===== config.mk =====
export PLATFORM = asap7
export DESIGN_NAME = l2_lru_sequencer
export DESIGN_NICKNAME = d
export VERILOG_FILES = /design/src/rtl/l2_lru_sequencer_pkg.sv /design/src/rtl/l2_lru_seq_arbiter.sv /design/src/rtl/l2_lru_sequencer.sv
export SDC_FILE = /design/constraint.sdc
export NUM_CORES = 1
export LEC_CHECK = 0
export BUFFER_PORTS_ARGS = -buffer_cell BUFx4_ASAP7_75t_R
export CORE_AREA = 1 1 7.2 7.4
export CORNER = TC
export CTS_CLUSTER_DIAMETER = 8
export CTS_CLUSTER_SIZE = 30
export DETAILED_ROUTE_END_ITERATION = 10
export DIE_AREA = 0 0 8.2 8.4
export PLACE_DENSITY = 0.83
export SYNTH_ARGS = -nofsm -noshare
export SYNTH_HDL_FRONTEND = slang
export SYNTH_SLANG_ARGS = --single-unit

===== constraint.sdc =====
# times in ps, capacitances in fF
create_clock -name clk -period 400 [get_ports clk]
set_input_delay 80 -clock clk [delete_from_list [all_inputs] [get_ports clk]]
set_output_delay 80 -clock clk [all_outputs]
set_load 1 [all_outputs]

===== src/rtl/l2_lru_sequencer_pkg.sv =====
// Shared types and constants for the L2 LRU/lock array front-end sequencer.
package l2_lru_sequencer_pkg;

  typedef enum logic [1:0] {
    INIT  = 2'd0,
    RUN   = 2'd1,
    SWEEP = 2'd2
  } l2_lru_seq_state_t;

  localparam int unsigned STARVE_LIMIT_DEFAULT = 8;

  // Bit positions in the arbiter's one-hot grant vector
  localparam int unsigned GNT_FILL = 0;
  localparam int unsigned GNT_ACC  = 1;

  // Index width that never collapses to zero bits for single-entry spaces
  function automatic int unsigned idx_width(input int unsigned n);
    return (n > 1) ? $clog2(n) : 1;
  endfunction

endpackage


===== src/rtl/l2_lru_seq_arbiter.sv =====
// Fill-over-access priority arbiter with a saturating starvation counter that
// forces a pending access through after STARVE_LIMIT consecutive losses.
module l2_lru_seq_arbiter
  import l2_lru_sequencer_pkg::*;
#(
  parameter int unsigned STARVE_LIMIT = STARVE_LIMIT_DEFAULT
) (
  input  logic       clk,
  input  logic       reset,
  input  logic       en,
  input  logic       fill_valid,
  input  logic       acc_valid,
  output logic [1:0] grant_c,
  output logic       starve_override_c
);

  localparam int unsigned CNT_W = idx_width(STARVE_LIMIT + 1);

  logic [CNT_W-1:0] starve_cnt_q;
  logic [CNT_W-1:0] starve_cnt_d;
  logic             starve_hit;
  logic             force_acc;

  assign starve_hit = (starve_cnt_q == CNT_W'(STARVE_LIMIT));
  assign force_acc  = en & acc_valid & starve_hit;

  // Priority select and counter update
  always_comb begin
    grant_c           = '0;
    starve_override_c = 1'b0;
    starve_cnt_d      = starve_cnt_q;

    grant_c[GNT_FILL] = en & fill_valid & ~force_acc;
    grant_c[GNT_ACC]  = en & acc_valid & (~fill_valid | force_acc);
    starve_override_c = force_acc & fill_valid;

    if (!en || !acc_valid || grant_c[GNT_ACC]) begin
      starve_cnt_d = '0;
    end else if (!starve_hit) begin
      starve_cnt_d = starve_cnt_q + CNT_W'(1);
    end
  end

  always_ff @(posedge clk or negedge reset) begin
    if (!reset) begin
      starve_cnt_q <= '0;
    end else begin
      starve_cnt_q <= starve_cnt_d;
    end
  end

endmodule


===== src/rtl/l2_lru_sequencer.sv =====
// Read-port sequencer for the L2 LRU/lock array: lock-clearing sweeps, fill/access
// arbitration and the two-phase read/update protocol. Optional: L2_LRU_SEQ_STATS_EN.
module l2_lru_sequencer
  import l2_lru_sequencer_pkg::*;
#(
  parameter int unsigned NUM_SETS        = 256,
  parameter int unsigned NUM_WAYS        = 8,
  parameter int unsigned STARVE_LIMIT    = STARVE_LIMIT_DEFAULT,
  parameter int unsigned ID_WIDTH        = 4,
  parameter int unsigned SET_INDEX_WIDTH = idx_width(NUM_SETS),
  parameter int unsigned WAY_INDEX_WIDTH = idx_width(NUM_WAYS)
) (
  input  logic                       clk,
  input  logic                       reset,
  input  logic                       fill_req_valid,
  output logic                       fill_req_ready,
  input  logic [SET_INDEX_WIDTH-1:0] fill_req_set,
  input  logic                       fill_req_lock,
  input  logic [ID_WIDTH-1:0]        fill_req_id,
  output logic                       fill_resp_valid,
  output logic [WAY_INDEX_WIDTH-1:0] fill_resp_way,
  output logic [ID_WIDTH-1:0]        fill_resp_id,
  input  logic                       acc_req_valid,
  output logic                       acc_req_ready,
  input  logic [SET_INDEX_WIDTH-1:0] acc_req_set,
  input  logic                       acc_hit,
  input  logic [WAY_INDEX_WIDTH-1:0] acc_hit_way,
  input  logic                       unlock_all_req,
  output logic                       sweep_busy,
  output logic                       lru_fill_en,
  output logic [SET_INDEX_WIDTH-1:0] lru_fill_set,
  input  logic [WAY_INDEX_WIDTH-1:0] lru_fill_way,
  output logic                       lru_lock_en,
  output logic                       lru_lock_value,
  output logic                       lru_access_en,
  output logic [SET_INDEX_WIDTH-1:0] lru_access_set,
  output logic                       lru_access_update_en,
  output logic [WAY_INDEX_WIDTH-1:0] lru_access_update_way
`ifdef L2_LRU_SEQ_STATS_EN
  ,
  output logic [31:0]                stat_fills,
  output logic [31:0]                stat_accesses,
  output logic [31:0]                stat_hits,
  output logic [31:0]                stat_starve_overrides
`endif
);

  l2_lru_seq_state_t          state_q, state_d;
  logic [SET_INDEX_WIDTH-1:0] sweep_idx_q, sweep_idx_d;
  logic                       unlock_pend_q, unlock_pend_d;
  logic                       acc_upd_pend_q;
  logic                       arb_en;
  logic [1:0]                 grant_c;
  logic                       fill_grant_c;
  logic                       acc_grant_c;
  logic                       starve_override_c;
  logic                       unlock_take_c;
  logic                       sweep_start_c;

  // A deferred unlock blocks new grants so the sweep cannot be starved
  assign arb_en       = (state_q == RUN) & ~unlock_pend_q;
  assign fill_grant_c = grant_c[GNT_FILL];
  assign acc_grant_c  = grant_c[GNT_ACC];
  assign unlock_take_c = (state_q == RUN) & (unlock_all_req | unlock_pend_q)
                         & ~fill_grant_c & ~acc_grant_c;

  l2_lru_seq_arbiter #(
    .STARVE_LIMIT(STARVE_LIMIT)
  ) u_arbiter (
    .clk              (clk),
    .reset            (reset),
    .en               (arb_en),
    .fill_valid       (fill_req_valid),
    .acc_valid        (acc_req_valid),
    .grant_c          (grant_c),
    .starve_override_c(starve_override_c)
  );

  // Next-state and array-port drive
  always_comb begin
    state_d        = state_q;
    sweep_idx_d    = sweep_idx_q;
    unlock_pend_d  = unlock_pend_q;
    sweep_start_c  = 1'b0;
    fill_req_ready = 1'b0;
    acc_req_ready  = 1'b0;
    lru_fill_en    = 1'b0;
    lru_fill_set   = '0;
    lru_lock_en    = 1'b0;
    lru_lock_value = 1'b0;
    lru_access_en  = 1'b0;
    lru_access_set = '0;

    case (state_q)
      INIT, SWEEP: begin
        // Unlocked fill writes the set's lock bits to zero; quiet while reset is held
        lru_fill_en  = reset;
        lru_fill_set = sweep_idx_q;
        if (sweep_idx_q == SET_INDEX_WIDTH'(NUM_SETS - 1)) begin
          sweep_idx_d = '0;
          state_d     = RUN;
        end else begin
          sweep_idx_d = sweep_idx_q + SET_INDEX_WIDTH'(1);
        end
      end
      RUN: begin
        fill_req_ready = fill_grant_c;
        acc_req_ready  = acc_grant_c;
        if (fill_grant_c) begin
          lru_fill_en    = 1'b1;
          lru_fill_set   = fill_req_set;
          lru_lock_en    = 1'b1;
          lru_lock_value = fill_req_lock;
        end
        if (acc_grant_c) begin
          lru_access_en  = 1'b1;
          lru_access_set = acc_req_set;
        end
        if (unlock_take_c) begin
          state_d       = SWEEP;
          sweep_idx_d   = '0;
          unlock_pend_d = 1'b0;
          sweep_start_c = 1'b1;
        end else if (unlock_all_req) begin
          unlock_pend_d = 1'b1;
        end
      end
      default: begin
        state_d     = INIT;
        sweep_idx_d = '0;
      end
    endcase
  end

  always_ff @(posedge clk or negedge reset) begin
    if (!reset) begin
      state_q       <= INIT;
      sweep_idx_q   <= '0;
      unlock_pend_q <= 1'b0;
    end else begin
      state_q       <= state_d;
      sweep_idx_q   <= sweep_idx_d;
      unlock_pend_q <= unlock_pend_d;
    end
  end

  // Second-phase bookkeeping: fill response and access update pending flags
  always_ff @(posedge clk or negedge reset) begin
    if (!reset) begin
      fill_resp_valid <= 1'b0;
      fill_resp_id    <= '0;
      acc_upd_pend_q  <= 1'b0;
      sweep_busy      <= 1'b1;
    end else begin
      fill_resp_valid <= fill_grant_c;
      if (fill_grant_c) begin
        fill_resp_id <= fill_req_id;
      end
      acc_upd_pend_q <= acc_grant_c;
      sweep_busy     <= (state_d != RUN);
    end
  end

  // Array returns the victim in the response cycle, so it passes straight through
  assign fill_resp_way         = fill_resp_valid ? lru_fill_way : '0;
  assign lru_access_update_en  = acc_upd_pend_q & acc_hit;
  assign lru_access_update_way = lru_access_update_en ? acc_hit_way : '0;

`ifdef L2_LRU_SEQ_STATS_EN
  always_ff @(posedge clk or negedge reset) begin
    if (!reset) begin
      stat_fills            <= '0;
      stat_accesses         <= '0;
      stat_hits             <= '0;
      stat_starve_overrides <= '0;
    end else if (sweep_start_c) begin
      stat_fills            <= '0;
      stat_accesses         <= '0;
      stat_hits             <= '0;
      stat_starve_overrides <= '0;
    end else begin
      stat_fills            <= stat_fills + 32'(fill_grant_c);
      stat_accesses         <= stat_accesses + 32'(acc_grant_c);
      stat_hits             <= stat_hits + 32'(lru_access_update_en);
      stat_starve_overrides <= stat_starve_overrides + 32'(starve_override_c);
    end
  end
`else
  logic unused_stats;
  assign unused_stats = starve_override_c ^ sweep_start_c;
`endif

endmodule


# After elaboration in Yosys (flattened, before gate mapping)

Index checks and enable logic that the tools add are counted.

Add/sub/neg operators: 2
Eq/ne operators: 7
Multiplexer cells: 25
Bitwise logic cells: 17
Reductions and logical operators: 8

Operators with widths:

| cell                                                            | number |
|---|---|
| 8-bit 2-to-1 mux                                                | 5 |
| 8-bit case mux with 2 select lines                              | 2 |
| 1-bit bitwise AND                                               | 10 |
| 1-bit 2-to-1 mux                                                | 10 |
| 8-bit by 1-bit adder with 8-bit output, second input constant   | 1 |
| 8-bit == test, second input constant                            | 1 |
| 4-bit 2-to-1 mux                                                | 2 |
| 3-bit 2-to-1 mux                                                | 2 |
| 1-bit NOT                                                       | 5 |
| 4-bit by 1-bit adder with 4-bit output, second input constant   | 1 |
| 4-bit == test, second input constant                            | 1 |
| 2-bit 2-to-1 mux                                                | 2 |
| 2-bit != test, second input constant                            | 2 |
| 2-bit case mux with 2 select lines                              | 1 |
| 2-bit by 1-bit == test with 1-bit output, second input constant | 1 |
| 2-bit == test, second input constant                            | 1 |
| 1-bit zero test                                                 | 2 |
| 2-bit zero test                                                 | 1 |
| 1-bit logical OR                                                | 2 |
| 2-bit by 1-bit != test with 1-bit output, second input constant | 1 |
| 1-bit OR                                                        | 2 |
| 1-bit case mux with 2 select lines                              | 1 |
| 2-bit AND reduction                                             | 1 |
| 2-bit nonzero test                                              | 1 |
| 2-bit OR reduction                                              | 1 |

Register bits after elaboration: 22
Bits of input ports: 33
Logic and storage cells: 67

# Longest topological paths before layout

Gate-level depths: netlist (run 1).

Depth after elaboration: 12
Gate-level depth with buffers: 5

# By module

A second synthesis (run 1) with hierarchy kept.

Cells, all modules: 147
Area total of the unflattened synthesis: 19.318 um^2

Modules (own cells, without submodules):

| module             | times used | cells each | area each (um^2) | sequential area each (um^2) |
|---|---|---|---|---|
| l2_lru_sequencer   | 1          | 121        | 15.557           | 6.823 |
| l2_lru_seq_arbiter | 1          | 26         | 3.762            | 1.516 |

# Worst setup path after synthesis (run 1)

No wires, ideal clock.

Path kind: input-to-output
From: input port fill_req_valid
To: output port lru_fill_set[4]
Data arrival time: 225.9 ps
Path slack: 94.1 ps
Stages: 5
Cells stage by stage: INVx1 -> OR4x1 -> NOR2x1 -> BUFx3 -> AO22x1

Longest elaborated chain between the ends: 4

Ends and longest elaborated chain:

| what                               | line                     | text |
|---|---|---|
| from (decl)                        | l2_lru_sequencer.sv:15   | `input logic fill_req_valid,` |
| 1-bit bitwise AND (2 in series)    | l2_lru_seq_arbiter.sv:33 | `grant_c[GNT_FILL] = en & fill_valid & ~force_acc;` |
| 8-bit 2-to-1 mux                   | l2_lru_sequencer.sv:109  | `if (fill_grant_c) begin` |
| 8-bit case mux with 2 select lines | l2_lru_sequencer.sv:94   | `case (state_q)` |
| to (decl)                          | l2_lru_sequencer.sv:31   | `output logic [SET_INDEX_WIDTH-1:0] lru_fill_set,` |

No other way between the ends.

# Final worst setup path (run 1)

From: register u_arbiter.starve_cnt_q[0]
To: output port lru_fill_set[6]

Longest elaborated chain between the ends: 6

Ends and longest elaborated chain:

| what                               | line                     | text |
|---|---|---|
| from (decl)                        | l2_lru_seq_arbiter.sv:19 | `logic [CNT_W-1:0] starve_cnt_q;` |
| from (signal assigned)             | l2_lru_seq_arbiter.sv:48 | `starve_cnt_q <= starve_cnt_d;` |
| 4-bit == test                      | l2_lru_seq_arbiter.sv:24 | `assign starve_hit = (starve_cnt_q == CNT_W'(STARVE_LIMIT));` |
| 1-bit bitwise AND                  | l2_lru_seq_arbiter.sv:25 | `assign force_acc = en & acc_valid & starve_hit;` |
| 1-bit NOT                          | l2_lru_seq_arbiter.sv:33 |  |
| 1-bit bitwise AND                  | l2_lru_seq_arbiter.sv:33 |  |
| 8-bit 2-to-1 mux                   | l2_lru_sequencer.sv:109  |  |
| 8-bit case mux with 2 select lines | l2_lru_sequencer.sv:94   |  |

No other way between the ends.

==> metrics.yaml, run 1 <==
final_layout:
  final_common_cell: "BUFx4"
  drive_gt1_share_pct: 48.7
  syn_to_final_growth_pct: 49.0
  n_antenna_cell: 0
  multi_input_area_um2: 8.79
  n_fill_cell: 212
  layout.area.seq_um2: 8.34
  final_cell_mix: "BUFx4, INVx1, DFFASRHQNx1, TIEHIx1, AND2x2"
  final_nets: 259
sta:
  min_period_over_period_pct: 94.4
  fmax_ghz: 2.65
  setup_viol: 0
  slew_headroom_pct: 81.5
  min_period_ps: 378
  finalHoldViolations: 0
  worst_slew_pin_slew_ps: 59.2
  tns_ps: 0
  fin_skew_ps: 3.78
  rsz0062_at_grt: "no"
  maxSlewViolCount: 0
critical_path:
  crit_chain: "AND5x1, NOR2x2, AO22x1, BUFx4"
  crit_end: "lru_fill_set[6]"
  crit_arrival_ps: 298
  cp_top_family: "simple AND/OR/NAND/NOR gates"
  worstSetupEndpointType: "output port"
  cpMaxStageDelayCell: "DFFASRHQNx1"
  r2r_slack_ps: 138
  reg2reg_depth: 4
  cp-start-kind: "flip-flop"
  required_ps: 320
  cp_num_buf_inv: 1
  critPathKind: "reg2out"
  rr_endpoint: "state_q[1]"
  r2r_start: "sweep_idx_q[0]"
  cp.depth: 4
  path_max_fanout: 17
  startpoint: "u_arbiter.starve_cnt_q[0]"
  slowest_delay_ps: 84
cts:
  insertion_delay_ps: 46
  cts_resized: 0
  clkTransAtPathRegs_ps: 35
  cts-root-buf: "BUFx2"
  cts_buffers: 3
  hold_buffers: 0
  post_cts.repair.setup_buffers: 0
  clockBufferDepth: 2
  cts_tree: "done"
  clock-sinks: 22
  htree_levels: 1
global_route:
  grt_max_degree: 24
  grt_overflow: 0
  grt_pass1_vias: 1573
  grt_usage_pct: 8.19
  grt_pass1_wl_um: 715
route:
  wl_um: 450
  viasPerCell: 6.00
  drtIter0Drc: 34
  route.detailed.drc: 0
  dr_total_vias: 1620
  drtPass1Iterations: 3
  ant_nets: 0
  wl_per_cell_um: 1.67
outcome:
  status: "finished clean"
synth:
  syn_avg_cell_area_um2: 0.136
  yosysUniqueCellTypes: 26
  yosysSeqAreaShare_pct: 44.9
  synth_area_um2: 18.6
  synthCells: 137
  yosys_warnings: 1
  synth_seq_cells: 22
floorplanning:
  io_pins: 68
  die_h_um: 8.40
  coreArea_um2: 38.2
  rows: 23
  fp.dieW_um: 8.20
  initial_core_util_pct: 48.6
  die_area_um2: 68.9
min_path:
  hold_class: "in2async"
power:
  vdd_drop_max_mv: 1.25
  leakage_uw: 0.0269
  p_per_area_nw_per_um2: 3020
  power.total_uw: 83.5
placed_design:
  port_buffers: 67
  dpl.hpwl_um: 373
  place_congestion: 0.532
run:
  maxCapViolations: 0
==> registers in the layout, indices dropped and copies added, names as in the netlist <==
| signal | count |
|---|---|
| sweep_idx_q | 8 |
| unlock_pend_q | 1 |
| state_q | 2 |
| u_arbiter.starve_cnt_q | 4 |
| acc_upd_pend_q | 1 |
| fill_resp_id | 4 |
| sweep_busy | 1 |
| fill_resp_valid | 1 |
==> report_power, final <==
group,switching (uW),internal [uW],leakage [uW]
logic,5.72,9.61,0.0233
registers,0.204,41.8,0.00349
clock network,18.2,7.87,0.000205
==> per-stage QoR <==
| stage | instances | utilization (%) | area [um2] | hold WS (ps) | setup WS, ps |
|---|---|---|---|---|---|
| 2_1_floorplan | 158 | - | 19.5 | 53.3 | 94.1 |
| 6_report | 270 | 72.4 | 27.7 | 34.6 | 22.5 |
| 3_3_place_gp | 267 | 71.7 | 27.4 | 72.5 | 45.5 |
| 5_1_grt | 270 | 72.4 | 27.7 | 32.5 | 12.4 |
| 3_5_place_dp | 267 | 71.7 | 27.4 | 71.9 | 40.5 |
| 4_1_cts | 270 | 72.2 | 27.6 | 34.6 | 5.13 |
==> synth_stat cells (all sizes together) <==
cell	instances	share of area, %
AO22	9	6.4
XOR2	2	1.7
INV	23	5.4
NAND2	3	1.4
NOR3	1	0.86
TIEHI	1	0.24
AND4	5	2.7
AO32	3	1.9
OA21	6	3.3
OR4	1	0.55
OR5	1	0.63
NOR2	4	1.9
BUF	6	2.4
DFFASRHQN	22	45
AO21	8	3.8
OA211	3	1.9
OR2	3	1.4
OR3	7	3.3
AND2	19	8.9
AND3	4	1.9
XNOR2	2	1.7
AO221	1	0.78
OAI21	2	1.3
AND5	1	0.63
==> cell type report <==
type / instances / area share [%]
Inverter: 23 / 3.64
Clock buffer: 3 / 0.790
Tie cell: 22 / 3.48
Tap cell: 46 / 4.85
Sequential cell: 22 / 30.1
Multi-Input combinational cell: 85 / 31.8
Timing Repair Buffer: 69 / 25.3
==> worst min-delay path by stage <==
stage | from | to | slack, ps | cells after the start
floorplan | reset | sweep_busy | 53 | 0
global placement | fill_resp_id[1] | fill_resp_id[1] | 73 | 2
detailed placement | fill_resp_id[3] | fill_resp_id[3] | 72 | 2
CTS | reset | sweep_idx_q[6] | 35 | 1
global route | reset | state_q[0] | 32 | 1
finish | reset | sweep_idx_q[6] | 35 | 1
==> logic make-up (layout without fill, tap and decap cells) <==
kind of cell | Yosys count | in the layout | share of synthesized area [%]
and+or+nand+nor | 49 | 49 | 24.3
DFF | 22 | 22 | 44.9
xor gates and xnor gates | 4 | 4 | 3.45
buffers and inverters | 29 | 95 | 7.85
other | 1 | 22 | 0.235
AOI/OAI and AO/OA | 32 | 32 | 19.3
==> worst register-to-register path, stage delays in order (launching register included) <==
cell and delay [ps]:
DFFASRHQNx1 81, OR5x1 70, OR3x1 46, OA211x2 37
AO21x2 26
==> layer usage <==
layer | part of all wire [%] | vias to the layer above | wire length (um) | track usage (%)
M7 | 0 | - | 0 | 0
M6 | 0 | 0 | 0 | 0
M5 | 6.7 | 0 | 30 | 3.17
M4 | 8.9 | 32 | 40 | 2.16
M3 | 50 | 127 | 225 | 18.8
M2 | 34 | 846 | 152 | 15.6
M1 | - | 615 | - | -
No activity file was read; power rests on OpenSTA's default activity.
==> run 2: changes to the inputs <==
--- a/config.mk
+++ b/config.mk
@@ -5,14 +5,15 @@
 export SDC_FILE = /design/constraint.sdc
 export NUM_CORES = 1
 export LEC_CHECK = 0
+export ABC_AREA = 1
 export BUFFER_PORTS_ARGS = -buffer_cell BUFx4_ASAP7_75t_R
-export CORE_AREA = 1 1 7.2 7.4
+export CORE_AREA = 1 1 7.3 7.5
 export CORNER = TC
 export CTS_CLUSTER_DIAMETER = 8
 export CTS_CLUSTER_SIZE = 30
 export DETAILED_ROUTE_END_ITERATION = 10
-export DIE_AREA = 0 0 8.2 8.4
-export PLACE_DENSITY = 0.83
+export DIE_AREA = 0 0 8.3 8.5
+export PLACE_DENSITY = 0.84
 export SYNTH_ARGS = -nofsm -noshare
 export SYNTH_HDL_FRONTEND = slang
 export SYNTH_SLANG_ARGS = --single-unit
==> run 2 against run 1 <==
Largest cell class unchanged. Synthesized area rose by 6.2%. Sequential share of layout area fell by 1.2 points. Final area up 4.3%. Final cell count is 6.3% higher. Via count decreased by 1.0%. Combinational power is 3% lower. Sequential power fell by 6.7%. Die area up 2.4%. Global-route usage fell by 0.63 points. Flip-flop and latch count unchanged. Clock-buffer cell count increased by 1. Critical endpoint is now lru_fill_set[5].
==> metrics.yaml, run 2 <==
final_layout:
  drive_gt1_share_pct: 39.4  # was 48.7%
  regMostFlops: "sweep_idx_q"  # unchanged
  syn_to_final_growth_pct: 46.3  # was 49.0%
  final_cell_mix: "BUFx4, INVx1, DFFASRHQNx1, TIEHIx1, AND2x2"  # unchanged
  final_util_pct: 74.2  # was 72.4%
  final_nets: 275  # was 259
  layout_top_registers: "sweep_idx_q x8, fill_resp_id x4, u_arbiter.starve_cnt_q x4"  # unchanged
  n_antenna_cell: 0  # unchanged
  largest_reg_flops: 8  # unchanged
  final_common_cell: "BUFx4"  # unchanged
  fin_area_um2: 28.9  # was 27.7 um2
  n_fill_cell: 222  # was 212
sta:
  maxSlewViolCount: 0  # unchanged
  fin_skew_ps: 4.47  # was 3.78 ps
  setup_viol: 0  # unchanged
  tns_ps: 0  # unchanged
  rsz0062_at_grt: "no"  # unchanged
  min_period_over_period_pct: 95.4  # was 94.4%
  min_period_ps: 382  # was 378 ps
  finalHoldViolations: 0  # unchanged
  slew_headroom_pct: 72.6  # was 81.5%
  worst_slew_pin_slew_ps: 87.8  # was 59.2 ps
  fmax_ghz: 2.62  # was 2.65 GHz
min_path:
  hold_class: "in2async"  # unchanged
run:
  maxCapViolations: 0  # unchanged
route:
  viasPerCell: 5.59  # was 6.00
  m3_length_um: 187  # was 225 um
  drtPass1Iterations: 2  # was 3
  dr_total_vias: 1603  # was 1620
  dr_wl_m4_um: 41  # was 40 um
  route.detailed.drc: 0  # unchanged
  wl_um: 409  # was 450 um
  drtIter0Drc: 18  # was 34
  m2Wirelength_um: 142  # was 152 um
  wl_per_cell_um: 1.43  # was 1.67 um
  ant_nets: 0  # unchanged
critical_path:
  reg2reg_depth: 7  # was 4
  cp-start-kind: "flip-flop"  # unchanged
  worstSetupEndpointType: "output port"  # unchanged
  r2r_start: "state_q[0]"  # was sweep_idx_q[0]
  required_ps: 320  # about the same
  critPathKind: "reg2out"  # unchanged
  path_max_fanout: 17  # unchanged
  crit_arrival_ps: 302  # was 298 ps
  r2r_slack_ps: 110  # was 138 ps
  rr_endpoint: "sweep_idx_q[1]"  # was state_q[1]
synth:
  yosys_warnings: 1  # unchanged
  synth.largest_area_cell: "DFFASRHQNx1"  # unchanged
  synth.most_common_cell: "INVx1"  # unchanged
  async_reset_ff_share_pct: 100  # unchanged
  yosysUniqueCellTypes: 21  # was 26
  synth_area_um2: 19.7  # was 18.6 um2
  yosys-top-cells-count: "INVx1, DFFASRHQNx1, AND2x2, NOR2x1, AND3x1"  # was INVx1, DFFASRHQNx1, AND2x2, AO22x1
  synthCells: 154  # was 137
  yosysSeqAreaShare_pct: 42.3  # was 44.9%
  yosys-top-cells-area: "DFFASRHQNx1, AND2x2, NOR2x1, AND3x1, INVx1"  # was DFFASRHQNx1, AND2x2, AO22x1, INVx1, AO21x1
  synth_ff_type: "DFFASRHQNx1"  # unchanged
  syn_avg_cell_area_um2: 0.128  # was 0.136 um2
  synth_seq_cells: 22  # unchanged
  synth_top_area_share_pct: 42.3  # was 44.9%
cts:
  htree_levels: 1  # unchanged
  hold_buffers: 0  # unchanged
  clkTransAtPathRegs_ps: 37  # was 35 ps
  cts_tree: "done"  # unchanged
  clockBufferDepth: 2  # unchanged
  clock-sinks: 22  # unchanged
  insertion_delay_ps: 48  # was 46 ps
  cts-root-buf: "BUFx2"  # unchanged
  cts_buffers: 3  # unchanged
floorplanning:
  io_pins: 68  # unchanged
  rows: 23  # unchanged
  fp.dieW_um: 8.30  # was 8.20 um
  die_area_um2: 70.6  # was 68.9 um2
  initial_core_util_pct: 50.7  # was 48.6%
  coreArea_um2: 38.9  # was 38.2 um2
  die_h_um: 8.50  # was 8.40 um
global_route:
  grt_usage_pct: 7.56  # was 8.19%
  grt_pass1_wl_um: 676  # was 715 um
  grt_pass1_vias: 1531  # was 1573
  grt_overflow: 0  # unchanged
  grt_max_degree: 24  # unchanged
power:
  p_seq_share_pct: 43.8  # was 50.4%
  pwr-share-clk_pct: 39.5  # was 31.3%
  cellInternalPower_uw: 64.3  # was 59.3 uW
  vdd_drop_max_mv: 1.36  # was 1.25 mV
  p_per_area_nw_per_um2: 3100  # was 3020 nW/um2
  p_comb_share_pct: 16.6  # was 18.4%
  leakage_uw: 0.0276  # was 0.0269 uW
  p_sw_uw: 25.2  # was 24.1 uW
  switching_share_pct: 28.1  # was 28.9%
placed_design:
  dpl.hpwl_um: 348  # was 373 um
  place_congestion: 0.517  # was 0.532
  port_buffers: 67  # unchanged
  dpl_cell_area_um2: 28.5  # was 27.4 um2
outcome:
  status: "finished clean"  # unchanged
## run 2: worst max-delay path by stage
stage / start / cells past startpoint / to / slack (ps)
final: u_arbiter.starve_cnt_q[3] / 7 / lru_fill_set[5] / 18
after global routing: state_q[0] / 7 / lru_fill_set[7] / 3
after CTS: state_q[0] / 7 / lru_fill_set[7] / 12
after detailed placement: fill_req_valid / 7 / lru_fill_set[7] / 69
after global placement: fill_req_valid / 7 / lru_fill_set[7] / 71
after floorplan: state_q[0] / 7 / lru_fill_set[0] / 85
## run 2: metal layers
metal	share of wire [%]	track usage (%)	vias up
M7	0	0	-
M6	0	0	0
M5	8.8	3.78	0
M4	10	2.38	51
M3	46	15.0	116
M2	35	16.0	799
M1	-	-	637
## run 2: kinds of logic (layout without fill, tap and decap cells)
| group | after synthesis | in the layout | synth area share, % |
|---|---|---|---|
| other cells | 1 | 22 | 0.222 |
| simple gates | 63 | 63 | 29.7 |
| buf+inv | 35 | 101 | 9.02 |
| xor+xnor | 1 | 1 | 0.813 |
| compound gates | 32 | 32 | 18.0 |
| flops | 22 | 22 | 42.3 |
## run 2: worst max-delay path, stage by stage (launching register included)
cell         delay [ps]
DFFASRHQNx1          71
INVx1                16
NAND2x1              13
OR2x2                25
OAI21x1              34
INVx3                30
AO22x1               35
BUFx4                26
## run 2: power by group through the flow
stage | Sequential, uW | Combinational, uW | Clock, uW
global route | 39.2 | 15.7 | 37.2
detailed placement | 40.7 | 14.9 | 0
CTS | 39.2 | 14.9 | 35.7
global placement | 40.7 | 14.8 | 0
finish | 39.2 | 14.9 | 35.4
floorplan | 40.7 | 3.85 | 0
## run 2: final cells by class
type	count	area, um2	share of cell area (%)
clock buffer	4	0.394	1.36
inverter	29	1.34	4.65
multi-input combinational	96	9.56	33.1
sequential	22	8.34	28.9
tap	46	1.34	4.65
tie	22	0.962	3.33
timing repair buffer	68	6.93	24.0
## run 2: timing repair
action | 4_1_cts | 5_1_grt
setup endpoints to repair | 0 | 8
resized for setup | 0 | 1
setup buffers | 0 | 0
## run 2: stage by stage
stage	std cells	power, uW	hold WS, ps	setup WS [ps]
after detailed placement	283	55.6	56.9	69.3
final	287	89.5	31.4	18.3
after global placement	283	55.5	56.3	70.9
after global routing	287	92.1	31.1	3.20
after CTS	287	89.8	32.7	11.7
after floorplan	175	44.5	53.3	85.4
